## config.mk

```make
export PLATFORM = asap7
export DESIGN_NAME = mem_arbiter
export DESIGN_NICKNAME = d
export VERILOG_FILES = /design/src/rtl/mem_arbiter.sv
export SDC_FILE = /design/constraint.sdc
export NUM_CORES = 1
export LEC_CHECK = 0
export BUFFER_PORTS_ARGS = -buffer_cell BUFx2_ASAP7_75t_R
export CORE_UTILIZATION = 55
export CORNER = BC
export DETAILED_ROUTE_END_ITERATION = 6
export GPL_TIMING_DRIVEN = 0
export PLACE_DENSITY_LB_ADDON = 0.12
export SLEW_MARGIN = 10
export SYNTH_ARGS = -nofsm -noshare
export SYNTH_HDL_FRONTEND = slang
export SYNTH_SLANG_ARGS = --single-unit
```

## constraint.sdc

```tcl
# times in ps, capacitances in fF
create_clock -name clk -period 506 [get_ports clk]
set_input_delay 25.3 -clock clk [delete_from_list [all_inputs] [get_ports clk]]
set_output_delay 25.3 -clock clk [all_outputs]
set_load 1 [all_outputs]
```

## src/rtl/mem_arbiter.sv

```systemverilog
// Round-robin arbiter sharing one burst memory between instruction fetch (I) and data (D) ports.
// Range-checks each request, issues a one-cycle memory command, then steers returned beats to the winner.
module mem_arbiter #(
  parameter logic [31:0] MEM_BASE   = 32'h8002_0000,
  parameter int unsigned MEM_SIZE   = 1024,
  parameter int unsigned TURNAROUND = 1
) (
  input  logic        clk,
  input  logic        reset,
  input  logic        i_req,
  input  logic [31:0] i_addr,
  input  logic [2:0]  i_size,
  output logic        i_ack,
  output logic        i_valid,
  output logic [31:0] i_rdata,
  output logic [31:0] i_pc,
  output logic        i_done,
  input  logic        d_req,
  input  logic [31:0] d_addr,
  input  logic        d_rw,
  input  logic [2:0]  d_size,
  input  logic [31:0] d_wdata,
  output logic        d_ack,
  output logic        d_valid,
  output logic [31:0] d_rdata,
  output logic        err,
  output logic        err_port,
  output logic [31:0] mem_addr,
  output logic [31:0] mem_din,
  output logic [2:0]  mem_size,
  output logic        mem_rw,
  output logic        mem_enable,
  input  logic [31:0] mem_dout,
  input  logic        mem_busy
);

  typedef enum logic [1:0] {IDLE, ISSUE, XFER, GAP} state_t;

  localparam logic [32:0] MEM_LAST = {1'b0, MEM_BASE} + 33'(MEM_SIZE) - 33'd1;
  localparam logic [1:0]  GAP_LOAD = (TURNAROUND == 0) ? 2'd0 : 2'(TURNAROUND - 1);

  state_t      state_q, state_d;
  logic        last_grant_q, last_grant_d;
  logic        port_q, port_d;
  logic [3:0]  beat_cnt_q, beat_cnt_d;
  logic [1:0]  gap_cnt_q, gap_cnt_d;
  logic [31:0] pc_q, pc_d;
  logic [31:0] d_rdata_q, d_rdata_d;
  logic [31:0] mem_addr_q, mem_addr_d;
  logic [31:0] mem_din_q, mem_din_d;
  logic [2:0]  mem_size_q, mem_size_d;
  logic        mem_rw_q, mem_rw_d;
  logic        mem_enable_q, mem_enable_d;

  logic        pick_d, grant, sel_legal, in_range;
  logic [31:0] sel_addr, rd_ext;
  logic [6:0]  sel_bytes;
  logic [3:0]  sel_last_beat;
  logic [32:0] end_addr;
  logic        unused_mem_busy;

  assign unused_mem_busy = mem_busy;

  // last_grant_q: 1 = D. On a tie the port opposite the last grant wins.
  always_comb begin
    pick_d        = d_req && (!i_req || !last_grant_q);
    grant         = (state_q == IDLE) && (i_req || d_req) && !reset;
    sel_addr      = pick_d ? d_addr : i_addr;
    sel_legal     = 1'b1;
    sel_bytes     = 7'd4;
    sel_last_beat = '0;
    if (pick_d) begin
      case (d_size)
        3'b000:  sel_bytes = 7'd4;
        3'b100:  sel_bytes = 7'd1;
        3'b101:  sel_bytes = 7'd2;
        default: sel_legal = 1'b0;
      endcase
    end else begin
      case (i_size)
        3'b000:  begin sel_bytes = 7'd4;  sel_last_beat = 4'd0;  end
        3'b001:  begin sel_bytes = 7'd16; sel_last_beat = 4'd3;  end
        3'b010:  begin sel_bytes = 7'd32; sel_last_beat = 4'd7;  end
        3'b011:  begin sel_bytes = 7'd64; sel_last_beat = 4'd15; end
        default: sel_legal = 1'b0;
      endcase
    end
    // 33-bit sum so a wrap past 2^32 lands above MEM_LAST and is rejected
    end_addr = {1'b0, sel_addr} + {26'd0, sel_bytes} - 33'd1;
    in_range = sel_legal && (sel_addr >= MEM_BASE) && (end_addr <= MEM_LAST);
  end

  always_comb begin
    case (mem_size_q)
      3'b100:  rd_ext = {24'd0, mem_dout[7:0]};
      3'b101:  rd_ext = {16'd0, mem_dout[15:0]};
      default: rd_ext = mem_dout;
    endcase
  end

  always_comb begin
    state_d      = state_q;
    last_grant_d = last_grant_q;
    port_d       = port_q;
    beat_cnt_d   = beat_cnt_q;
    gap_cnt_d    = gap_cnt_q;
    pc_d         = pc_q;
    d_rdata_d    = d_rdata_q;
    mem_addr_d   = mem_addr_q;
    mem_din_d    = mem_din_q;
    mem_size_d   = mem_size_q;
    mem_rw_d     = mem_rw_q;
    mem_enable_d = 1'b0;
    case (state_q)
      IDLE: begin
        if (grant) begin
          last_grant_d = pick_d;
          if (in_range) begin
            state_d      = ISSUE;
            port_d       = pick_d;
            mem_enable_d = 1'b1;
            mem_addr_d   = sel_addr;
            mem_size_d   = pick_d ? d_size : i_size;
            mem_rw_d     = pick_d && d_rw;
            mem_din_d    = pick_d ? d_wdata : '0;
            beat_cnt_d   = sel_last_beat;
            if (!pick_d) pc_d = i_addr;
          end
        end
      end
      ISSUE: state_d = XFER;
      XFER: begin
        if (port_q && !mem_rw_q) d_rdata_d = rd_ext;
        if (beat_cnt_q == '0) begin
          state_d   = (TURNAROUND == 0) ? IDLE : GAP;
          gap_cnt_d = GAP_LOAD;
        end else begin
          beat_cnt_d = beat_cnt_q - 4'd1;
          if (!port_q) pc_d = pc_q + 32'd4;
        end
      end
      GAP: begin
        if (gap_cnt_q == '0) state_d = IDLE;
        else gap_cnt_d = gap_cnt_q - 2'd1;
      end
      default: state_d = IDLE;
    endcase
  end

  always_ff @(posedge clk) begin
    if (reset) begin
      state_q      <= IDLE;
      last_grant_q <= 1'b0;
      port_q       <= 1'b0;
      beat_cnt_q   <= '0;
      gap_cnt_q    <= '0;
      pc_q         <= '0;
      d_rdata_q    <= '0;
      mem_addr_q   <= '0;
      mem_din_q    <= '0;
      mem_size_q   <= '0;
      mem_rw_q     <= 1'b0;
      mem_enable_q <= 1'b0;
    end else begin
      state_q      <= state_d;
      last_grant_q <= last_grant_d;
      port_q       <= port_d;
      beat_cnt_q   <= beat_cnt_d;
      gap_cnt_q    <= gap_cnt_d;
      pc_q         <= pc_d;
      d_rdata_q    <= d_rdata_d;
      mem_addr_q   <= mem_addr_d;
      mem_din_q    <= mem_din_d;
      mem_size_q   <= mem_size_d;
      mem_rw_q     <= mem_rw_d;
      mem_enable_q <= mem_enable_d;
    end
  end

  assign i_ack      = grant && !pick_d;
  assign d_ack      = grant && pick_d;
  assign err        = grant && !in_range;
  assign err_port   = err && pick_d;
  assign i_valid    = (state_q == XFER) && !port_q;
  assign d_valid    = (state_q == XFER) && port_q;
  assign i_done     = i_valid && (beat_cnt_q == '0);
  assign i_rdata    = i_valid ? mem_dout : '0;
  assign i_pc       = pc_q;
  assign d_rdata    = (d_valid && !mem_rw_q) ? rd_ext : d_rdata_q;
  assign mem_addr   = mem_addr_q;
  assign mem_din    = mem_din_q;
  assign mem_size   = mem_size_q;
  assign mem_rw     = mem_rw_q;
  assign mem_enable = mem_enable_q;

  a_enable_only_in_issue: assert property (@(posedge clk) disable iff (reset)
    mem_enable_q |-> state_q == ISSUE);

endmodule

```

==> metrics.txt, run 1 <==
Worst Hold Endpoint d_rdata_q[3]; n_diodes 0; sequential area share after synthesis 26.9%; Layout area overhead 28.8%; Sw Share 32.3%; R2R cell count 18; Worst Tran Pin Value 63.5 ps; reg2reg end i_pc[9]; Hold Path Class input port to register; CTS tree done; Worst Setup Slack, final 10.5 ps; DP Area 181 um2; # DRC 0; DRT antenna net count 0; worst skew pair latency 64 ps; final setup vio count 0; Die Y 18.8 um; Crit path required time 481 ps; P_int 0.000807 W; Worst Setup End Kind primary output; DIE AREA 353 um2; worst IR drop on VDD 2700 uV; Final Hold Fails 0; Hold Crit Start mem_dout[3]; TNS Setup 0 ps; crit path DAT 470 ps; Rel. slew slack 80.1%; Achievable Freq 2020 MHz; NetSw 0.000385 W; power density over the cells 5970 nW/um2; Clock Pin Slew Worst Setup and Hold Paths 16 ps; clock sink total 143; Die Wd 18.8 um; reg2reg start last_grant_q; I/O Pins 312; core area 276 um2; vias in the first global route 13700; max_cap viols 0; initial core utilization 56.2%; DR WL/cell 2.34 um; Rows 61; Tot Pwr 0.00119 W; post-route cell area 200 um2; HPWL Detailed 3570 um; share of post-route cells with drive strength above 1 52.3%; via/cell ratio 7.51; Port Buffers 307; static leakage 136 nW; Initial DRC Count 364; CTS Buf Count 17; GP Congestion 0.620; GRT overflow 0; Routed WL 4670 um; dpl ws 36.5 ps; most common cell after layout, fill and taps aside BUFx2; YS warnings 1; worst-path maximum fanout 10; Initial DRT Pass Iterations 4; Syn Area/Cell 0.113 um2; CTS H-tree lvls 4; CP Class register to primary output; Synth Register Bits 143; min Tclk post-route 495 ps; largest net degree at the start of global routing 17; Mapped Nets 1518; Via Count 15000; Most used DFF post-synth DFFHQNx1; nets 2002; Syn Inst Count 1378; Hold Path Depth 4; post-synthesis cell type count 44; clk buf depth 2; first-pass GRT wire length 6900 um; root buf cell BUFx4; synthesized cell area 155 um2; combinational share of power 27.9%; GRT Total Usage 15.5%; commonest non-fill, non-tap cells in the layout BUFx2 (526), INVx1 (191), DFFHQNx1 (142), AND2x2 (141), AO21x1 (117); reg2reg setup slack 30 ps; Clock power frac 36.3%; FFs w/ async S/R, synth 0%; fin crit share 97.9%; status finished clean; Final Max Slew Viols 0; worst clock skew 5.49 ps; Reg power frac 35.8%; startpoint types register
[cell type report]
cell class,instances,area [um2]
sequential,143,41.7
timing repair buffer,465,34.1
fill,1536,76.0
multi-input combinational,948,97.5
clock inverter,15,3.13
tap,122,3.56
inverter,193,8.49
clock buffer,17,3.37
buffer,94,7.84
[what timing repair did]
item	in CTS	in global routing
hold buffers	141	2
setup endpoints to repair	2	2
resized for setup	7	15
setup buffers	1	14
pin swaps	2	6
endpoints found under the hold margin	85	2
[worst max-delay path, stage by stage, from the launching register on]
cell and delay (ps):
DFFHQNx2 52, OAI21x1 16, BUFx6f 19, BUFx4f 19
AO21x2 22, XNOR2x2 34, OR4x1 31, NOR2x1 9
OA211x2 26, AO21x1 18, XOR2x2 26, AND5x1 27
OA211x2 22, BUFx6f 15, AO21x1 16, NAND2x1 8
OA211x2 23, BUFx2 15
[kinds of logic after synthesis]
group | count (synthesis) | synth area share (%)
AO/OA/AOI/OAI | 425 | 30.5
buffers and inverters | 287 | 10.3
AND/OR/NAND/NOR | 487 | 28.5
XOR/XNOR | 36 | 3.73
flip-flops | 143 | 26.9
[worst max path at each step]
stage | startpoint | endpoint | depth (start not counted)
5_1_grt | last_grant_q | err_port | 17
3_3_place_gp | i_req | i_pc[20] | 19
2_1_floorplan | last_grant_q | i_pc[10] | 18
6_report | last_grant_q | err_port | 17
3_5_place_dp | i_req | i_pc[9] | 19
4_1_cts | last_grant_q | err_port | 17
[state kept, by name, summed over array words and instances, names as in the netlist]
signal and cells:
beat_cnt_q 4, d_rdata_q 32, gap_cnt_q 2, i_pc 32
last_grant_q 1, mem_addr 32, mem_din 32, mem_enable 1
mem_rw 1, mem_size 3, port_q 1, state_q 2
[routing by layer]
metal / GRT usage, % / wire [um] / vias up
M1: - / - / 5714
M2: 34.5 / 1570 / 7756
M3: 31.1 / 2200 / 1273
M4: 5.35 / 646 / 251
M5: 4.89 / 246 / 2
M6: 0 / 3 / 0
M7: 0 / 0 / -
[stage by stage]
step                cells  hold slack (ps)  utilization, %
global placement     1807             41.2            65.7
CTS                  1981            0.170            71.8
detailed placement   1807             40.9            65.7
floorplan            1378             27.0               -
global route         1997            0.194            72.4
finish               1997             3.34            72.4
[synth_stat cells (all sizes together), types with 3 or more instances]
| cell type | instances | area share [%] |
|---|---|---|
| INV | 193 | 5.5 |
| DFFHQN | 143 | 27 |
| AND2 | 141 | 8.0 |
| AO21 | 127 | 7.2 |
| AND3 | 105 | 5.9 |
| BUF | 94 | 4.9 |
| OA21 | 78 | 5.1 |
| OA211 | 73 | 5.5 |
| OR3 | 66 | 3.7 |
| AOI21 | 55 | 4.1 |
| NAND2 | 46 | 2.7 |
| NOR2 | 40 | 2.3 |
| OR2 | 36 | 2.0 |
| XNOR2 | 27 | 2.8 |
| OR4 | 20 | 1.3 |
| AO32 | 19 | 1.4 |
| OAI22 | 18 | 1.7 |
| OAI21 | 17 | 1.3 |
| AND5 | 11 | 0.83 |
| AOI211 | 9 | 1.0 |
| XOR2 | 9 | 0.94 |
| AND4 | 8 | 0.53 |
| AO22 | 7 | 0.59 |
| NOR3 | 7 | 0.72 |
| OR5 | 6 | 0.45 |
| AOI22 | 5 | 0.47 |
| AO211 | 3 | 0.45 |
| AO221 | 3 | 0.28 |
| AOI221 | 3 | 0.39 |
[power groups by stage]
stage                     logic [W]  registers [W]  clock network, W
after global placement     0.000291       0.000441                 0
after CTS                  0.000318       0.000427          0.000435
after global routing       0.000342       0.000426          0.000448
after floorplan            0.000232       0.000441                 0
final                      0.000332       0.000427          0.000433
after detailed placement   0.000293       0.000441                 0
(Power assumes the default switching activity.)
==> inputs of run 2 (changes only) <==
PLACE_DENSITY = 0.87   (was not set)
PLACE_DENSITY_LB_ADDON = not set   (was 0.12)
==> run 2 against run 1 <==
- flip-flop and latch count did not move
- fmax down 0.34%
- total power increased by 4.5%
- setup slack lost 1.7 ps
- wire length grew 4.2%
- register-to-register slack got worse by 12 ps
- hold slack worse by 2.4 ps
- count of clock-buffer cells in the layout is 1 higher
- critical path type unchanged
- sequential power about the same
- first-iteration DRC count shrank 6.3%
- critical endpoint unchanged
- critical path depth unchanged
- cell area grew 1.4%
==> metrics.txt, run 2 (same netlist as run 1, synthesis figures left out) <==
worst-path maximum fanout 7; Clock Pin Slew Worst Setup and Hold Paths 15 ps; reg2reg end i_pc[8]; CP Class register to primary output; via/cell ratio 7.80; CP Cell Sequence BUFx6f > OA211x2 > AO21x1 > BUFx2 > AND3x1 > AO32x1 > AO21x1 > OA211x2 > AO21x1 > XOR2x2 > AND5x1 > OA211x2 > BUFx6f > AO21x1 > NAND2x1 > OA211x2 > BUFx2; startpoint types register; GP Congestion 0.639; clk buf depth 2; crit path capture err_port; Achievable Freq 2010 MHz; DR WL/cell 2.42 um; DRT antenna net count 0; Worst Setup Slack, final 8.82 ps; root buf cell BUFx4; core area 276 um2; worst IR drop on VDD 3080 uV; reg2reg start last_grant_q; # DRC 0; Core Util, Final 73.4%; RSZ-0062 raised after global routing no; Die Wd 18.8 um; critical path depth in cells 17; reg2reg setup slack 18 ps; worst clock skew 5.60 ps; min Tclk post-route 497 ps; Crit path required time 481 ps; Buf+Inv Stages, Crit Path 4; GRT overflow 0; status finished clean; fin crit share 98.3%; Routed WL 4860 um; most common cell after layout, fill and taps aside BUFx2; vias in the first global route 13900; Final Max Slew Viols 0; Worst Setup End Kind primary output; first-pass GRT wire length 7180 um; Hold Path Class input port to register; Rows 61; Initial DRC Count 341; HPWL Detailed 3590 um; largest net degree at the start of global routing 18; initial core utilization 56.2%; CTS Buf Count 17; DIE AREA 353 um2; share of post-route cells with drive strength above 1 53.0%; Final Hold Fails 0; R2R cell count 19; Hold WS 0.925 ps; Die Y 18.8 um; I/O Pins 312; Initial DRT Pass Iterations 5; Worst Tran Pin Value 60.4 ps; Crit path largest cell delay 52 ps; CTS tree done; nets 2016; dpl ws 37.0 ps; Top delay family on crit path compound AO/OA/AOI/OAI gates; Port Buffers 307; crit path DAT 472 ps; Slowest-stage cell, CP DFFHQNx2; Rel. slew slack 81.1%; Layout area overhead 30.5%; GRT Total Usage 16.0%; worst skew pair latency 66 ps; TNS Setup 0 ps; Critical Path Start last_grant_q; CTS H-tree lvls 4; commonest non-fill, non-tap cells in the layout BUFx2 (521), INVx1 (191), DFFHQNx1 (142), AND2x2 (141), AO21x1 (112); max_cap viols 0; n_diodes 0; clock sink total 143; static leakage 138 nW; final setup vio count 0; power density over the cells 6160 nW/um2; Via Count 15700
[run 2: report_power, final]
group / switching (W) / internal [W]
Clock: 0.000233 / 0.000244
Combinational: 0.000169 / 0.000174
Sequential: 0.000000571 / 0.000426
Total: 0.000403 / 0.000843
[run 2: metal layers]
| layer | up-vias | wire (um) | global-route usage, % |
|---|---|---|---|
| M4 | 291 | 763 | 4.85 |
| M5 | 8 | 276 | 5.31 |
| M2 | 8065 | 1480 | 34.9 |
| M6 | 2 | 4 | 0 |
| M1 | 5742 | - | - |
| M3 | 1569 | 2340 | 33.1 |
| M7 | - | 0 | 0 |
[run 2: area by class of cell]
class / count / area (um2)
multi-input cells: 948 / 97.6
fillers: 1321 / 73.3
flip-flops and latches: 143 / 41.7
repair buffers: 479 / 35.4
inverters: 193 / 8.49
plain buffers: 94 / 7.96
clock inverters: 14 / 3.83
clock buffers: 18 / 3.81
well taps: 122 / 3.56
[run 2: tightest hold or removal path: cells and delay by family]
kind                   cells  cell delay (ps)
AOI/OAI and AO/OA          1               16
buffers and inverters      2               23
and+or+nand+nor            1               11
[run 2: metrics by stage]
step / power [W] / cell area, um2 / instances
4_1_cts: 0.00123 / 200 / 1983
6_report: 0.00125 / 202 / 2011
2_1_floorplan: 0.000673 / 155 / 1378
5_1_grt: 0.00127 / 202 / 2011
3_3_place_gp: 0.000731 / 181 / 1807
3_5_place_dp: 0.000733 / 181 / 1807
[run 2: timing repair]
item,in CTS,in global routing
pin swaps,3,16
hold endpoints to repair,84,0
setup buffers,5,27
cloned,0,1
hold buffers,139,0
endpoints found under the setup margin,2,2
gates resized for setup,16,17
[run 2: worst min-delay path by stage]
stage | start | to | depth (start not counted)
final | d_rw | mem_rw | 4
after global routing | mem_dout[30] | d_rdata_q[30] | 4
after CTS | reset | i_pc[22] | 4
after detailed placement | mem_addr[27] | mem_addr[27] | 2
after global placement | mem_addr[19] | mem_addr[19] | 2
after floorplan | i_addr[17] | i_pc[17] | 2
==> inputs of run 3 (changes only) <==
CORE_UTILIZATION = 58   (was 55)
PLACE_DENSITY = 0.91   (was 0.87)
clock period = 619 ps   (was 506 ps; I/O delays follow)
==> run 3 against run 2 <==
- sequential share of layout area is 0.83 points higher
- register-to-register slack gained 120 ps
- combinational power down 26%
- non-clock buffer count fell by 89
- first-iteration DRC count rose by 29%
- wire length decreased by 3.0%
- clock power down 18%
- flip-flop and latch count stayed put
- critical path depth is the same
- critical path type unchanged
==> metrics.txt, run 3 (same netlist as run 1, synthesis figures left out) <==
post-CTS resize count 0; CP Class register to primary output; Top delay family on crit path compound AO/OA/AOI/OAI gates; CP Cell Sequence OAI21x1 > BUFx3 > BUFx3 > AO21x1 > XNOR2x2 > OR4x1 > NOR2x1 > OA211x2 > AO21x1 > XOR2x2 > AND5x1 > OA211x2 > BUFx6f > AO21x1 > NAND2x1 > OA211x2 > BUFx2; worst IR drop on VDD 3600 uV; RSZ-0062 raised after global routing no; clock sink total 143; Hold Path Class input port to register; vias in the first global route 13600; Die Y 18.4 um; largest net degree at the start of global routing 18; Worst Tran Pin Value 60.8 ps; most common cell after layout, fill and taps aside BUFx2; DR WL M4 760 um; area occupied by multi-input gates 97.4 um2; core area 264 um2; clk buf depth 2; max_cap viols 0; crit path DAT 498 ps; min Tclk post-route 529 ps; Hold Path Depth 4; GRT Total Usage 16.2%; nets 1927; Achievable Freq 1890 MHz; worst-path maximum fanout 10; static leakage 132 nW; worst skew pair latency 65 ps; postcts setup bufs 0; HPWL Detailed 3600 um; worst clock skew 4.30 ps; Crit path largest cell delay 52 ps; power density over the cells 5120 nW/um2; root buf cell BUFx4; Via Count 15100; CTS H-tree lvls 4; Port Buffers 307; M3 wire len 2270 um; share of post-route cells with drive strength above 1 49.8%; Initial DRT Pass Iterations 4; Rows 60; commonest non-fill, non-tap cells in the layout BUFx2 (469), INVx1 (191), DFFHQNx1 (143), AND2x2 (141), AO21x1 (125); Die Wd 18.4 um; Rel. slew slack 81.0%; fin crit share 85.4%; Layout area overhead 25.4%; DIE AREA 337 um2; M2 Wirelength 1410 um; Final Hold Fails 0; # DRC 0; Buf+Inv Stages, Crit Path 4; Final Max Slew Viols 0; DRT antenna net count 0; TNS Setup 0 ps; Initial DRC Count 441; R2R cell count 17; DR WL/cell 2.46 um; n_diodes 0; Crit path required time 588 ps; Hold WS 1.40 ps; Reg area 41.7 um2; reg2reg setup slack 135 ps; GRT overflow 0; Worst Setup End Kind primary output; dpl ws 149 ps; Filler Cell Count 1226; post-route cell area 195 um2; Worst Setup Slack, final 90.4 ps; initial core utilization 58.7%; critical path depth in cells 17; Clock Pin Slew Worst Setup and Hold Paths 15 ps; CTS Buf Count 17; Slowest-stage cell, CP DFFHQNx1; status finished clean; via/cell ratio 7.89; first-pass GRT wire length 7070 um; CTS tree done; GP Congestion 0.649; Tot Pwr 0.000997 W; startpoint types register; DP Area 181 um2; I/O Pins 312; Hold Buf Count CTS 72; Routed WL 4720 um; final setup vio count 0
==> run 3: cell type report <==
cell class / count / share of cell area, %
plain buffers: 94 / 3.87
clock buffers: 18 / 1.96
clock inverters: 14 / 1.91
inverters: 193 / 4.36
multi-input cells: 948 / 50.0
flip-flops and latches: 143 / 21.4
well taps: 120 / 1.80
repair buffers: 390 / 14.6
==> run 3: worst paths after layout <==
check                                   from      endpoint
worst max-delay path            last_grant_q      err_port
worst max register to register  last_grant_q      i_pc[19]
worst min register to register  mem_addr[13]  mem_addr[13]
worst min-delay path               i_addr[3]       i_pc[3]
==> run 3: through the flow <==
| step | std cells | util (%) |
|---|---|---|
| 2_1_floorplan | 1378 | - |
| 3_3_place_gp | 1805 | 68.5 |
| 3_5_place_dp | 1805 | 68.5 |
| 4_1_cts | 1909 | 73.3 |
| 5_1_grt | 1920 | 73.6 |
| 6_report | 1920 | 73.6 |
==> run 3: power by group <==
part	internal (W)	switching (W)	total [W]
Clock	0.000200	0.000194	0.000393
Sequential	0.000348	0.000000484	0.000348
Combinational	0.000123	0.000132	0.000255
Total	0.000671	0.000326	0.000997
==> run 3: worst reg2reg max path, delay by kind of cell, from the launching register on <==
kind / cells / stage delay [ps]
compound gates: 10 / 239
flops: 1 / 52
buf+inv: 4 / 86
simple gates: 2 / 71
xor+xnor: 1 / 24
==> run 3: metal layers <==
| layer | vias up | global-route usage [%] | part of all wire [%] |
|---|---|---|---|
| M6 | 0 | 0 | 0 |
| M7 | - | 0 | 0 |
| M2 | 7735 | 34.3 | 30 |
| M3 | 1540 | 33.2 | 48 |
| M5 | 4 | 5.45 | 5.7 |
| M4 | 299 | 6.08 | 16 |
| M1 | 5564 | - | - |
